<file path="src/rtl/lcd_bus_scheduler.sv">
// Purpose : shares an HD44780-style character-LCD write bus between two clients and
//           runs the power-up wait plus the fixed init command list after reset.
// Latency : acceptance in cycle t -> bus valid t+1, E high from t+1+SETUP_CYC for
//           E_PW_CYC cycles, IDLE again after the hold and the post-command wait.
// Backpressure: reqN_ready is combinational, high only in IDLE after init, for one winner.
// Ports   : clk, rst (sync, active high); req0_*/req1_* valid/rs/data/ready client
//           handshakes; RS, RW (tied 0), E, data drive the LCD pins; init_done is
//           sticky until reset; busy is high whenever the sequencer is not idle.
// Config  : define LCD_SCHED_RR_EN for round-robin arbitration; without it client 0
//           has fixed priority and the round-robin pointer does not exist.
module lcd_bus_scheduler #(
    parameter int SETUP_CYC     = 4,
    parameter int E_PW_CYC      = 25,
    parameter int CMD_WAIT_CYC  = 2500,
    parameter int LONG_WAIT_CYC = 100000,
    parameter int PWRUP_CYC     = 2500000
) (
    input  logic       clk,
    input  logic       rst,
    input  logic       req0_valid,
    input  logic       req0_rs,
    input  logic [7:0] req0_data,
    output logic       req0_ready,
    input  logic       req1_valid,
    input  logic       req1_rs,
    input  logic [7:0] req1_data,
    output logic       req1_ready,
    output logic       RS,
    output logic       RW,
    output logic       E,
    output logic [7:0] data,
    output logic       init_done,
    output logic       busy
);

    localparam int MAX_A   = (SETUP_CYC > E_PW_CYC) ? SETUP_CYC : E_PW_CYC;
    localparam int MAX_B   = (CMD_WAIT_CYC > LONG_WAIT_CYC) ? CMD_WAIT_CYC : LONG_WAIT_CYC;
    localparam int MAX_C   = (MAX_A > MAX_B) ? MAX_A : MAX_B;
    localparam int MAX_CYC = (MAX_C > PWRUP_CYC) ? MAX_C : PWRUP_CYC;
    localparam int CNT_W   = $clog2(MAX_CYC) + 1;

    localparam logic [CNT_W-1:0] SETUP_LD = CNT_W'(SETUP_CYC - 1);
    localparam logic [CNT_W-1:0] EPW_LD   = CNT_W'(E_PW_CYC - 1);
    localparam logic [CNT_W-1:0] CMD_LD   = CNT_W'(CMD_WAIT_CYC - 1);
    localparam logic [CNT_W-1:0] LONG_LD  = CNT_W'(LONG_WAIT_CYC - 1);
    localparam logic [CNT_W-1:0] PWRUP_LD = CNT_W'(PWRUP_CYC - 1);

    localparam logic [2:0] LAST_IDX = 3'd6;

    typedef enum logic [2:0] {
        ST_PWRUP,
        ST_INIT_LOAD,
        ST_SETUP,
        ST_PULSE,
        ST_HOLD,
        ST_WAIT,
        ST_IDLE
    } state_t;

    state_t           state_q, state_d;
    logic [CNT_W-1:0] cnt_q, cnt_d;
    logic [2:0]       idx_q, idx_d;
    logic             rs_q, rs_d;
    logic [7:0]       data_q, data_d;
    logic             e_q, e_d;
    logic             done_q, done_d;
    logic             grant0, grant1;
    logic             cnt_zero;
    logic             long_cmd;

    // Fixed 8-bit interface init list: function set x3, 8-bit/2-line, display on,
    // clear, entry mode.
    function automatic logic [7:0] init_cmd(input logic [2:0] i);
        case (i)
            3'd0, 3'd1, 3'd2: init_cmd = 8'h30;
            3'd3:             init_cmd = 8'h38;
            3'd4:             init_cmd = 8'h0C;
            3'd5:             init_cmd = 8'h01;
            3'd6:             init_cmd = 8'h06;
            default:          init_cmd = 8'h00;
        endcase
    endfunction

`ifdef LCD_SCHED_RR_EN
    // ptr_q == 0 favours client 0 on a tie, 1 favours client 1.
    logic ptr_q, ptr_d;
    assign grant0 = req0_valid && (!req1_valid || !ptr_q);
    assign grant1 = req1_valid && (!req0_valid ||  ptr_q);
`else
    assign grant0 = req0_valid;
    assign grant1 = req1_valid && !req0_valid;
`endif

    assign cnt_zero = (cnt_q == '0);
    // Clear (01) and return-home (02/03) need the long execution wait.
    assign long_cmd = !rs_q && (data_q[7:2] == 6'b0);

    always_comb begin
        state_d    = state_q;
        cnt_d      = cnt_q;
        idx_d      = idx_q;
        rs_d       = rs_q;
        data_d     = data_q;
        e_d        = e_q;
        done_d     = done_q;
        req0_ready = 1'b0;
        req1_ready = 1'b0;
`ifdef LCD_SCHED_RR_EN
        ptr_d      = ptr_q;
`endif
        case (state_q)
            ST_PWRUP: begin
                if (cnt_zero) begin
                    // The init entry is put on the bus as INIT_LOAD is entered, so
                    // INIT_LOAD itself is the first setup cycle of that transfer.
                    state_d = ST_INIT_LOAD;
                    rs_d    = 1'b0;
                    data_d  = init_cmd(idx_q);
                    cnt_d   = SETUP_LD;
                end else begin
                    cnt_d = cnt_q - 1'b1;
                end
            end
            ST_INIT_LOAD: begin
                // Counting continues from the value loaded on entry, so the whole
                // setup phase still spans SETUP_CYC cycles.
                if (cnt_zero) begin
                    state_d = ST_PULSE;
                    e_d     = 1'b1;
                    cnt_d   = EPW_LD;
                end else begin
                    state_d = ST_SETUP;
                    cnt_d   = cnt_q - 1'b1;
                end
            end
            ST_SETUP: begin
                if (cnt_zero) begin
                    state_d = ST_PULSE;
                    e_d     = 1'b1;
                    cnt_d   = EPW_LD;
                end else begin
                    cnt_d = cnt_q - 1'b1;
                end
            end
            ST_PULSE: begin
                if (cnt_zero) begin
                    state_d = ST_HOLD;
                    e_d     = 1'b0;
                    cnt_d   = SETUP_LD;
                end else begin
                    cnt_d = cnt_q - 1'b1;
                end
            end
            ST_HOLD: begin
                if (cnt_zero) begin
                    state_d = ST_WAIT;
                    cnt_d   = long_cmd ? LONG_LD : CMD_LD;
                end else begin
                    cnt_d = cnt_q - 1'b1;
                end
            end
            ST_WAIT: begin
                if (cnt_zero) begin
                    // Before init_done every transfer is an init entry.
                    if (!done_q && (idx_q != LAST_IDX)) begin
                        state_d = ST_INIT_LOAD;
                        idx_d   = idx_q + 3'd1;
                        rs_d    = 1'b0;
                        data_d  = init_cmd(idx_q + 3'd1);
                        cnt_d   = SETUP_LD;
                    end else begin
                        state_d = ST_IDLE;
                        done_d  = 1'b1;
                    end
                end else begin
                    cnt_d = cnt_q - 1'b1;
                end
            end
            ST_IDLE: begin
                if (done_q && grant0) begin
                    req0_ready = 1'b1;
                    state_d    = ST_SETUP;
                    rs_d       = req0_rs;
                    data_d     = req0_data;
                    cnt_d      = SETUP_LD;
`ifdef LCD_SCHED_RR_EN
                    ptr_d      = 1'b1;
`endif
                end else if (done_q && grant1) begin
                    req1_ready = 1'b1;
                    state_d    = ST_SETUP;
                    rs_d       = req1_rs;
                    data_d     = req1_data;
                    cnt_d      = SETUP_LD;
`ifdef LCD_SCHED_RR_EN
                    ptr_d      = 1'b0;
`endif
                end
            end
            default: begin
                state_d = ST_PWRUP;
                cnt_d   = PWRUP_LD;
            end
        endcase
    end

    always_ff @(posedge clk) begin
        if (rst) begin
            state_q <= ST_PWRUP;
            cnt_q   <= PWRUP_LD;
            idx_q   <= 3'd0;
            rs_q    <= 1'b0;
            data_q  <= 8'h00;
            e_q     <= 1'b0;
            done_q  <= 1'b0;
`ifdef LCD_SCHED_RR_EN
            ptr_q   <= 1'b0;
`endif
        end else begin
            state_q <= state_d;
            cnt_q   <= cnt_d;
            idx_q   <= idx_d;
            rs_q    <= rs_d;
            data_q  <= data_d;
            e_q     <= e_d;
            done_q  <= done_d;
`ifdef LCD_SCHED_RR_EN
            ptr_q   <= ptr_d;
`endif
        end
    end

    assign RS        = rs_q;
    assign RW        = 1'b0;
    assign E         = e_q;
    assign data      = data_q;
    assign init_done = done_q;
    assign busy      = (state_q != ST_IDLE);

endmodule

</file>
<file path="config.mk">
export PLATFORM = asap7
export DESIGN_NAME = lcd_bus_scheduler
export DESIGN_NICKNAME = d
export VERILOG_FILES = /design/src/rtl/lcd_bus_scheduler.sv
export SDC_FILE = /design/constraint.sdc
export NUM_CORES = 1
export LEC_CHECK = 0
export ABC_CLOCK_PERIOD_IN_PS = 1195
export BUFFER_PORTS_ARGS = -buffer_cell BUFx3_ASAP7_75t_R
export CAP_MARGIN = 20
export CORE_ASPECT_RATIO = 1.75
export CORE_MARGIN = 2.5
export CORE_UTILIZATION = 52
export CORNER = WC
export DETAILED_ROUTE_END_ITERATION = 7
export PLACE_DENSITY = 0.82
export SETUP_SLACK_MARGIN = 5.0
export SYNTH_ARGS = -nofsm -noshare
export SYNTH_HDL_FRONTEND = slang
export SYNTH_SLANG_ARGS = --single-unit
</file>
<file path="constraint.sdc">
# times in ps, capacitances in fF
create_clock -name clk -period 1195 [get_ports clk]
set_clock_uncertainty 10 [all_clocks]
set_input_delay 0 -clock clk [delete_from_list [all_inputs] [get_ports clk]]
set_output_delay 0 -clock clk [all_outputs]
set_load 2 [all_outputs]
</file>
<file path="asap7_excerpts/config.mk">
# Some lines of asap7/config.mk
# The design's config.mk overrides what is set with ?=.
export DONT_USE_CELLS          = *x1p*_ASAP7* *xp*_ASAP7*
export DONT_USE_CELLS          += SDF* ICG*
export IO_PLACER_H             ?= M4
export IO_PLACER_V             ?= M5
export PLACE_DENSITY ?= 0.60
export MIN_ROUTING_LAYER       ?= M2
export MIN_CLK_ROUTING_LAYER   ?= M4
export MAX_ROUTING_LAYER       ?= M7
</file>
<file path="asap7_excerpts/tech.lef">
# Some lines of asap7/lef/asap7_tech_1x_201209.lef
LAYER M1
  TYPE ROUTING ;
  DIRECTION VERTICAL ;
  PITCH 0.036 ;
  WIDTH 0.018 ;
END M1
LAYER M2
  TYPE ROUTING ;
  DIRECTION HORIZONTAL ;
  WIDTH 0.018 ;
  PITCH 0.045 0.036 ;
END M2
LAYER M3
  TYPE ROUTING ;
  DIRECTION VERTICAL ;
  PITCH 0.036 ;
  WIDTH 0.018 ;
END M3
LAYER M4
  TYPE ROUTING ;
  DIRECTION HORIZONTAL ;
  PITCH 0.048 ;
  WIDTH 0.024 ;
END M4
LAYER M5
  TYPE ROUTING ;
  DIRECTION VERTICAL ;
  PITCH 0.048 ;
  WIDTH 0.024 ;
END M5
LAYER M6
  TYPE ROUTING ;
  DIRECTION HORIZONTAL ;
  PITCH 0.064 ;
  WIDTH 0.032 ;
END M6
LAYER M7
  TYPE ROUTING ;
  DIRECTION VERTICAL ;
  PITCH 0.064 ;
  WIDTH 0.032 ;
  TYPE ROUTING ;
  DIRECTION VERTICAL ;
END M7
# Some lines of asap7/lef/asap7sc7p5t_28_R_1x_220121a.lef
SITE asap7sc7p5t
  CLASS CORE ;
  SIZE 0.054 BY 0.270 ;
END asap7sc7p5t
</file>
<file path="asap7_excerpts/setRC.tcl">
# Some lines of asap7/setRC.tcl
# Resistance in kohm and capacitance in fF, per um of wire. Final timing uses extracted values instead.
set_layer_rc -layer M2 -resistance 4.62311E-02 -capacitance 1.84542E-01
set_layer_rc -layer M3 -resistance 3.63251E-02 -capacitance 1.53955E-01
set_layer_rc -layer M4 -resistance 2.03083E-02 -capacitance 1.89434E-01
set_layer_rc -layer M5 -resistance 1.93005E-02 -capacitance 1.71593E-01
set_layer_rc -layer M6 -resistance 1.18619E-02 -capacitance 1.76146E-01
set_layer_rc -layer M7 -resistance 1.25311E-02 -capacitance 1.47030E-01
set_wire_rc -signal -resistance 3.23151E-02 -capacitance 1.73323E-01
set_wire_rc -clock -resistance 5.13971E-02 -capacitance 1.44549E-01
</file>
<file path="asap7_excerpts/cells.lib">
/* Excerpt of the cell library that the flow read, with its values unchanged. It holds, for a
   selection of cell families, the type with the most total area after synthesis. It also covers
   part of the worst setup path after layout. Some of that path's arcs have their delay table, in
   full. Further tables are examples, with their first few index points only. All files have the
   units and conditions of the first. Everything else is left out. */
/* asap7/lib/NLDM/asap7sc7p5t_AO_RVT_SS_nldm_211120.lib.gz */
library (asap7sc7p5t_AO_RVT_SS_nldm_211120) {
  delay_model : table_lookup;
  capacitive_load_unit (1,ff);
  leakage_power_unit : "1pW";
  time_unit : "1ps";
  voltage_unit : "1V";
  nom_temperature : 100;
  nom_voltage : 0.63;
  operating_conditions (PVT_0P63V_100C) {
    process : 1;
    temperature : 100;
    voltage : 0.63;
  }
  cell (AO21x1_ASAP7_75t_R) {
    area : 0.08748;
    leakage_power () {
      value : 1595.57;
    }
    pin (Y) {
      direction : output;
      function : "(A1 * A2) + (B)";
    }
    pin (A1) {
      direction : input;
      capacitance : 0.514506;
    }
    pin (A2) {
      direction : input;
      capacitance : 0.528252;
    }
    pin (B) {
      direction : input;
      capacitance : 0.529141;
    }
  }
}
/* asap7/lib/NLDM/asap7sc7p5t_OA_RVT_SS_nldm_211120.lib.gz */
library (asap7sc7p5t_OA_RVT_SS_nldm_211120) {
  cell (OA211x2_ASAP7_75t_R) {
    area : 0.11664;
    leakage_power () {
      value : 2244.72;
    }
    pin (Y) {
      direction : output;
      function : "(A1 * B * C) + (A2 * B * C)";
    }
    pin (A1) {
      direction : input;
      capacitance : 0.452518;
    }
    pin (A2) {
      direction : input;
      capacitance : 0.481403;
    }
    pin (B) {
      direction : input;
      capacitance : 0.364942;
    }
    pin (C) {
      direction : input;
      capacitance : 0.375156;
    }
  }
}
/* asap7/lib/NLDM/asap7sc7p5t_SEQ_RVT_SS_nldm_220123.lib */
library (asap7sc7p5t_SEQ_RVT_SS_nldm_220123) {
  lu_table_template (delay_template_7x7) {
    variable_1 : input_net_transition;
    variable_2 : total_output_net_capacitance;
  }
  power_lut_template (passive_power_template_7x1) {
    variable_1 : input_transition_time;
  }
  cell (DFFHQNx1_ASAP7_75t_R) {
    area : 0.2916;
    leakage_power () {
      value : 3148.24;
    }
    pin (QN) {
      direction : output;
      function : "IQN";
      timing () {
        related_pin : "CLK";
        timing_sense : non_unate;
        timing_type : rising_edge;
        cell_rise (delay_template_7x7) {
          index_1 ("5, 10, 20, 40, 80, 160, 320");
          index_2 ("0.72, 1.44, 2.88, 5.76, 11.52, 23.04, 46.08");
          values ( \
            "68.8935, 76.5347, 89.0468, 110.158, 148.157, 222.098, 369.315", \
            "70.7005, 78.3365, 90.8545, 111.962, 149.964, 223.905, 371.122", \
            "74.3807, 82.0118, 94.5251, 115.641, 153.635, 227.579, 374.803", \
            "81.1795, 88.81, 101.323, 122.435, 160.434, 234.392, 381.591", \
            "91.51, 99.1698, 111.686, 132.8, 170.79, 244.732, 391.961", \
            "106.218, 113.873, 126.389, 147.51, 185.513, 259.439, 406.666", \
            "126.752, 134.408, 146.944, 168.06, 206.058, 280.033, 427.459" \
          );
        }
      }
    }
    pin (CLK) {
      direction : input;
      capacitance : 0.446638;
      internal_power () {
        when : "(!D * !QN)";
        fall_power (passive_power_template_7x1) {
          index_1 ("5, 10, 20");
          values ( \
            "0.451302, 0.449199, 0.445102" \
          );
        }
      }
    }
    pin (D) {
      direction : input;
      capacitance : 0.524726;
    }
    ff (IQN,IQNN) {
      clocked_on : "CLK";
      next_state : "!D";
    }
  }
}
/* asap7/lib/NLDM/asap7sc7p5t_SIMPLE_RVT_SS_nldm_211120.lib.gz */
library (asap7sc7p5t_SIMPLE_RVT_SS_nldm_211120) {
  lu_table_template (delay_template_7x7_x1) {
    variable_1 : input_net_transition;
    variable_2 : total_output_net_capacitance;
  }
  cell (AND3x1_ASAP7_75t_R) {
    area : 0.08748;
    leakage_power () {
      value : 1507.8;
    }
    pin (Y) {
      direction : output;
      function : "(A * B * C)";
    }
    pin (A) {
      direction : input;
      capacitance : 0.548668;
    }
    pin (B) {
      direction : input;
      capacitance : 0.511133;
    }
    pin (C) {
      direction : input;
      capacitance : 0.510343;
    }
  }
  cell (NOR2x1_ASAP7_75t_R) {
    area : 0.08748;
    pin (Y) {
      direction : output;
      function : "(!A * !B)";
      timing () {
        related_pin : "A";
        timing_sense : negative_unate;
        timing_type : combinational;
        cell_fall (delay_template_7x7_x1) {
          index_1 ("5, 10, 20, 40, 80, 160, 320");
          index_2 ("0.72, 1.44, 2.88, 5.76, 11.52, 23.04, 46.08");
          values ( \
            "12.0386, 15.6286, 22.8026, 36.8278, 64.767, 120.513, 231.886", \
            "13.7228, 17.4208, 24.5666, 38.6405, 66.4963, 122.243, 233.643", \
            "17.4058, 21.118, 28.2535, 42.3532, 70.3399, 125.952, 237.205", \
            "23.6587, 28.3449, 35.9602, 49.8647, 77.89, 133.478, 244.721", \
            "32.5823, 38.8807, 49.1963, 65.5221, 93.3472, 148.663, 259.699", \
            "45.3184, 54.0087, 68.5181, 90.6727, 124.382, 180.645, 290.304", \
            "63.9678, 75.7201, 95.4401, 126.185, 173.026, 242.659, 353.637" \
          );
        }
      }
    }
    pin (A) {
      direction : input;
      capacitance : 0.940205;
    }
    pin (B) {
      direction : input;
      capacitance : 0.955654;
    }
  }
  cell (OR3x1_ASAP7_75t_R) {
    area : 0.08748;
    leakage_power () {
      value : 1201.74;
    }
    pin (Y) {
      direction : output;
      function : "(A) + (B) + (C)";
    }
    pin (A) {
      direction : input;
      capacitance : 0.549179;
    }
    pin (B) {
      direction : input;
      capacitance : 0.510903;
    }
    pin (C) {
      direction : input;
      capacitance : 0.511424;
    }
  }
}
</file>
# After elaboration in Yosys (flattened, before gate mapping)

Index checks and enable logic that the tools add are counted.

$add $sub $neg: 2
$mul: 0
Divide/modulo/power cells: 0
Order comparisons: 0
Equal/unequal tests: 29
Shift operators: 0
Multiplexer cells: 40
Bitwise gates (word level): 1
Reductions and logical operators: 25

Operators by type and width:

| cell                                               | count |
|---|---|
| two-way mux 23 bit                                 | 7 |
| case mux 23 bit (5 select lines)                   | 1 |
| case mux 6 bit (5 select lines)                    | 2 |
| two-way mux 8 bit                                  | 5 |
| == test 3 bit, second input constant               | 9 |
| two-way mux 3 bit                                  | 8 |
| case mux 8 bit (3 select lines)                    | 1 |
| logical NOT 23 bit                                 | 1 |
| subtractor 23 x 1 -> 23 bit, second input constant | 1 |
| case mux 3 bit (7 select lines)                    | 1 |
| == test 3 x 2 -> 1 bit, second input constant      | 6 |
| two-way mux 17 bit                                 | 1 |
| two-way mux 1 bit                                  | 12 |
| != test 2 bit, second input constant               | 6 |
| != test 3 bit, second input constant               | 4 |
| == test 3 x 1 -> 1 bit, second input constant      | 3 |
| logical NOT 3 bit                                  | 3 |
| AND reduction 3 bit                                | 3 |
| logical NOT 6 bit                                  | 1 |
| AND reduction 6 bit                                | 1 |
| OR reduction 3 bit                                 | 2 |
| logical AND 1 bit                                  | 5 |
| AND reduction 5 bit                                | 1 |
| OR reduction 2 bit                                 | 2 |
| 9 further kinds                                    | 11 |

Flip-flop bits (word level): 40
Latch bits: 0
Memory bits (writable): 0
ROM bits: 0
Bits of input ports: 22
Output and inout port bits: 15
Word-level logic and storage cells: 104
Memories kept: 0

# Logic depth before layout (Yosys ltp)

Depth after elaboration: 7
Depth in mapped cells: 10

# Worst setup path before layout

Ideal clock, no wire load.

Path kind: register -> register
From: reg cnt_q[3]
To: reg e_q, in the netlist E
Arrival time: 504.1 ps
Data required time: 1,177.1 ps
Path slack: 673.0 ps
Stages on the path, launching flop included: 8
Path buffers: 1
Clock period less this slack: 522.0 ps
Cell sequence: DFFHQNx1 AND5x2 AND4x2 AOI21x1 AO21x2 OR4x1 OA211x2 BUFx6f

Word-level cells in the longest chain between the ends: 3
Elaborated cells between the ends (all ways): 4

Ends and longest elaborated chain:

| item                                                                            | line | RTL |
|---|---|---|
| start: declaration                                                              | 61   | `logic [CNT_W-1:0] cnt_q, cnt_d;` |
| start signal: assignment                                                        | 221  | `cnt_q <= cnt_d;` |
| logical NOT 23 bit (*)                                                          | 94   | `assign cnt_zero = (cnt_q == '0);` |
| != test 2 x 1 -> 1 bit (no source line) / != test 2 bit (equally long branches) | -    |  |
| AND reduction 3 bit (no source line) (*)                                        | -    |  |
| end signal: assignment                                                          | 214  | `e_q <= 1'b0;` |
| end signal: assignment                                                          | 225  | `e_q <= e_d;` |
| end: declaration                                                                | 65   | `logic e_q, e_d;` |

Every way passes the cells marked *; elsewhere a longest branch is shown, timed or not.
A chain may end at the register's enable or synchronous reset.

# Final worst setup path

From: reg state_q[1]
To: reg cnt_q[19]

Word-level cells in the longest chain between the ends: 3
Elaborated cells between the ends (all ways): 13

Ends and longest elaborated chain:

| item                                                                           | line | RTL |
|---|---|---|
| start: declaration                                                             | 60   | `state_t state_q, state_d;` |
| start signal: assignment                                                       | 220  | `state_q <= state_d;` |
| == test 3 x 2 -> 1 bit (tied with other cells)                                 | 111  | `case (state_q)` |
| OR reduction 2 bit (no source line) / != test 3 bit (equally long branches)    | -    |  |
| case mux 23 bit (5 select lines) / AND reduction 2 bit (equally long branches) | -    |  |

Several ways; a longest one is shown, not always the timed one.

# Use of the excerpt's cells after synthesis

Instances and area:

| library cell                  | count | area (µm²) |
|---|---|---|
| DFFHQNx1                      | 40    | 11.664 |
| AO21x1                        | 29    | 2.537 |
| AND3x1                        | 28    | 2.449 |
| OA211x2                       | 15    | 1.750 |
| OR3x1                         | 14    | 1.225 |
| NOR2x1                        | 8     | 0.700 |
| types not in the excerpt (28) | 180   | 18.181 |
| all cells                     | 314   | 38.506 |

# Cell delays on the worst setup path of the routed design

Extracted parasitics: loads include the wires, and delays are computed at the effective capacitance, not at the whole load.

Path kind: register -> register
Launch clock arrival: 82.5 ps

Arc by arc:

| library cell | arc     | transitions | wire delay to the input (ps) | input transition (ps) | fanout | load (fF) | arc delay (ps) |
|---|---|---|---|---|---|---|---|
| DFFHQNx1     | CLK->QN | rise->rise  | 0.0                          | 37.5                  | 10     | 7.17      | 130.6 |
| NOR2x1       | A->Y    | rise->fall  | 0.8                          | 120.0                 | 9      | 6.92      | 84.1 |
| OA211x2      | B->Y    | fall->fall  | 0.4                          | 97.9                  | 11     | 8.58      | 109.4 |
| AND2x2       | B->Y    | fall->fall  | 0.7                          | 63.8                  | 4      | 4.09      | 55.6 |
| AOI21x1      | B->Y    | fall->rise  | 0.3                          | 30.2                  | 1      | 0.55      | 20.8 |
| BUFx2        | A->Y    | rise->rise  | 0.0                          | 23.8                  | 19     | 19.22     | 87.1 |
| AO21x1       | A1->Y   | rise->rise  | 0.9                          | 150.9                 | 1      | 0.44      | 44.9 |
| OA211x2      | B->Y    | rise->rise  | 0.0                          | 17.0                  | 1      | 0.72      | 38.8 |

Arrival time: 657.0 ps
Data required time: 1,247.1 ps
Path slack: 590.0 ps

==> results <==
- The flow ran to the end, and the final reports show no timing, DRC or antenna violations.
- The DRC violation total after the first TritonRoute iteration is between 80 and 90.
- In the routed design, unresolved DRC markers number 0.
- The post-layout net count is 364.
- The total congestion overflow is 0.
- The kind of start point of the critical path is a register.
- The max capacitance violation total is 0.
- After detailed routing, the total wire length is 873 um.
- Dividing the final minimum period by the clock period gives 0.506.
- The setup-violating endpoint count in the final report is 0.
- After clock tree synthesis, the clock-pin slew on the worst setup and hold paths is 38 ps.
- The number of global-route vias before repair is approximately 2,800.
- After synthesis, the cell types taking the most area are DFFHQNx1 (30%), AO21x1 (6.6%), AND3x1 (6.4%).
- In this run the worst hold path is classified as input port to register.
- The share of total power dissipated in sequential elements is 0.525.
- Of the total power, the clock network draws 0.417.
- The sequential standard cell area is 11.7 sq um.
- The boundary pin count is 37.
- The number of distinct library cell variants in the gate-level netlist after synthesis is 34.
- The largest area contributor in the synthesized netlist is DFFHQNx1.
- For this run, the top clock speed supported by timing is between 1500 and 2000 MHz.
- The post-synthesis instance area is 38.5 sq um.
- The largest individual stage delay along the critical path comes from the cell DFFHQNx1.
- The critical path goes through NOR2x1 > OA211x2 > AND2x2 > AOI21x1 > BUFx2 > AO21x1 > OA211x2.
- Together, buffers and inverters on the worst path number 1.
- The final hold violation count was 0.
- In the global route stage, overall resource usage came out at 0.0555.
- For this run, the slowest stage of the critical path takes approximately 130 ps.
- The number of filler cells placed in the layout is 387.
- For this configuration, the core starts out at a cell density of 0.541.
- The relative slew slack is 0.255.
- For the pin with the worst max-slew slack, the measured transition is approximately 240 ps.
- The worst ir drop on vdd is 0.760 mV.
- The worst hold path begins at req0_data[0].
- The final standard cell utilization of the core is 0.613.
- The longest clock path from root to sink contains 2 buffers.
- The startpoint of the worst register-to-register path is state_q[1]$_SDFFE_PP0P_.
- In the final layout, the share of cells above drive strength 1 is 0.338.
- Setup repair after global routing left no endpoint under its margin.
- The clock period could shrink to 605 ps.
- Cell internal power was estimated by the tool at 0.0472 mW.
- The number of sinks on the clock net is 40.
- The number of synthesized register bits is 40.
- The HPWL after detailed placement is 658 um.
- For this run, the register share of the synthesized area comes to 0.303.
- The count of nets left with antenna violations once routing finished came out at 0.
- The worst path arrival time is 657 ps.
- The fraction of post-synthesis cell area in the top cell type by area is 0.303.
- For the worst flop-to-flop path, the logic depth is 7.
- The most frequent cell on the critical path is OA211x2.
- The depth of the worst hold-timing path is 5.
- The cell count after synthesis came out at ~310.
- CTS placed an instance of BUFx4 at the clock tree root.
- The die is 16.4 um tall.
- Of the total power, the share spent switching nets is 0.205.
- The first global-routing pass estimated 1380 um of wire.
- The clock buffer count from CTS is 5.
- In this run the power density over the cells is between 1000 and 1500 nW/um^2.
- The worst hold path terminates at data[0]$_SDFFE_PP0P_.
- In this run the static leakage power is 624 nW.
- The worst setup path is of the register to register kind.
- The buffer count from post-CTS setup fixing is 0.
- The total via count in the routed design is around 3,000.
- The worst-path maximum fanout is 19.
- The floorplan has 41 rows.
- The TritonCTS clock tree is done.
- The placer's final routability congestion estimate is 0.540.
- The setup check on the worst reg-to-reg path leaves a slack of 590 ps.
- The count of pins over their slew limit is 0.
- The core region area is between 70 and 80 sq um.
- The cell class contributing the biggest share of worst-path delay is compound AO/OA/AOI/OAI gates.
- The die covers approximately 190 sq um.
- The area growth from synthesis to layout is 13.3%.
- The clock insertion delay at the later pin of the skew report is 83 ps.
- Measured along the x axis, the die boundary spans about 12 um.
- Of the total power, combinational logic draws 0.058.
- The detail-routed via count per cell is 6.98.
- The area used by multi-input combinational logic is 23.2 sq um.
- The kind of capture point of the worst setup path is a register.
- Entering global routing, the biggest net connects 20 pins.
- The number of antenna diodes in the final layout is 0.
- The net switching component of the power is between 0.01 and 0.015 mW.
- Dividing the detail-routed wire length by the instance count gives 2.05 um.
- Synthesis produced a netlist with a net count of about 340.
- Adding up every negative setup slack in the final design gives 0 ps.
- For this run, the number of Yosys warnings is 1.
- The average instance in the mapped netlist occupies between 0.1 and 0.15 sq um.
- In this run the tool buffered the top-level ports with 35 buffer cells.
- The H-tree generated during clock tree synthesis spans 2 levels.
- The endpoint of the most critical register-to-register path is cnt_q[19]$_SDFFE_PP0P_.
- The count of TritonRoute iterations in the first routing pass is 3.
- The worst endpoint required time is roughly 1200 ps.
[synth_stat cells]
cell type,number
AND2x2,14
AND3x1,28
AND4x1,10
AND4x2,1
AND5x1,1
AND5x2,1
AO21x1,29
AO21x2,1
AO221x1,3
AO22x1,5
AO22x2,1
AO32x1,4
AOI211x1,6
AOI21x1,17
AOI221x1,3
AOI22x1,4
BUFx2,14
BUFx3,9
BUFx4f,2
BUFx6f,3
DFFHQNx1,40
INVx1,26
NAND2x1,12
NAND2x2,1
NAND3x1,1
NOR2x1,8
OA211x2,15
OA21x2,14
OAI21x1,10
OR2x2,7
OR3x1,14
OR4x1,5
TIELOx1,1
XNOR2x2,4
[registers in the layout (all words and copies together), names as in the netlist]
| register | flops |
|---|---|
| cnt_q | 23 |
| data | 8 |
| idx_q | 3 |
| state_q | 3 |
| E | 1 |
| RS | 1 |
| init_done | 1 |
[worst min-delay path: stages]
cell	delay [ps]
BUFx3	22
AOI22x1	12
OA211x2	33
AND3x1	36
AOI211x1	16
[how the worst max path moves through the flow]
| stage | start | end | slack (ps) | cells after the start |
|---|---|---|---|---|
| 2_1_floorplan | cnt_q[3]$_SDFFE_PP1P_ | E$_SDFFE_PP0P_ | 673 | 7 |
| 3_3_place_gp | state_q[1]$_SDFFE_PP0P_ | cnt_q[19]$_SDFFE_PP0P_ | 600 | 7 |
| 3_5_place_dp | state_q[1]$_SDFFE_PP0P_ | cnt_q[19]$_SDFFE_PP0P_ | 593 | 7 |
| 4_1_cts | state_q[1]$_SDFFE_PP0P_ | cnt_q[19]$_SDFFE_PP0P_ | 591 | 7 |
| 5_1_grt | state_q[1]$_SDFFE_PP0P_ | cnt_q[19]$_SDFFE_PP0P_ | 571 | 7 |
| 6_report | state_q[1]$_SDFFE_PP0P_ | cnt_q[19]$_SDFFE_PP0P_ | 590 | 7 |
[power by group through the flow]
stage | clock (mW) | combinational (mW) | sequential [mW]
floorplan | 0 | 0.00196 | 0.0327
global placement | 0 | 0.00306 | 0.0328
detailed placement | 0 | 0.00308 | 0.0329
CTS | 0.0251 | 0.00346 | 0.0316
global route | 0.0262 | 0.00361 | 0.0316
finish | 0.0251 | 0.00348 | 0.0316
[cells by family (layout without fill, tap and decap cells)]
kind of cell,count (synthesis),in the layout,share of synthesized area
AO/OA/AOI/OAI,112,112,0.335
XOR/XNOR,4,4,0.0167
buffers and inverters,54,83,0.0939
flip-flops,40,40,0.303
other,1,1,0.00114
AND/OR/NAND/NOR,103,103,0.250
[per-layer routing]
| layer | track usage | vias to the layer above | routed length [um] |
|---|---|---|---|
| M7 | 0 | - | 0 |
| M6 | 0 | 0 | 0 |
| M5 | 0.0189 | 0 | 33 |
| M4 | 0.0232 | 25 | 78 |
| M3 | 0.132 | 126 | 495 |
| M2 | 0.0919 | 1629 | 266 |
| M1 | - | 1185 | - |
[layout by cell type (no fill, tap or decap), drive strengths merged, types with 14 or more instances in the layout]
master / instances
INV: 26
AO21: 30
BUF: 57
AND2: 14
OA21: 14
AND3: 28
OR3: 14
OA211: 15
AOI21: 17
DFFHQN: 40
[what timing repair did]
action                                 CTS  global route
gates resized for setup                  0             0
endpoints found under the hold margin   18             0
hold buffers                            13             0
[final cells by class]
type,instances,area share
clock buffers,8,0.0261
inverters,26,0.0261
tie cells,1,0.00100
flip-flops and latches,40,0.267
multi-input cells,219,0.531
repair buffers,49,0.0936
well taps,82,0.0548
[per-stage QoR]
step | instance area [sq um] | hold slack (ps) | total power [mW] | setup WS (ps) | cells
final | 43.6 | 2.05 | 0.0601 | 590 | 425
after floorplan | 38.5 | 27.0 | 0.0347 | 673 | 314
after global routing | 43.6 | 1.29 | 0.0614 | 571 | 425
after global placement | 41.6 | 43.6 | 0.0359 | 600 | 404
after CTS | 43.6 | 1.45 | 0.0601 | 591 | 425
after detailed placement | 41.6 | 44.3 | 0.0359 | 593 | 404
Note: power is estimated with default switching activity, not from simulation.
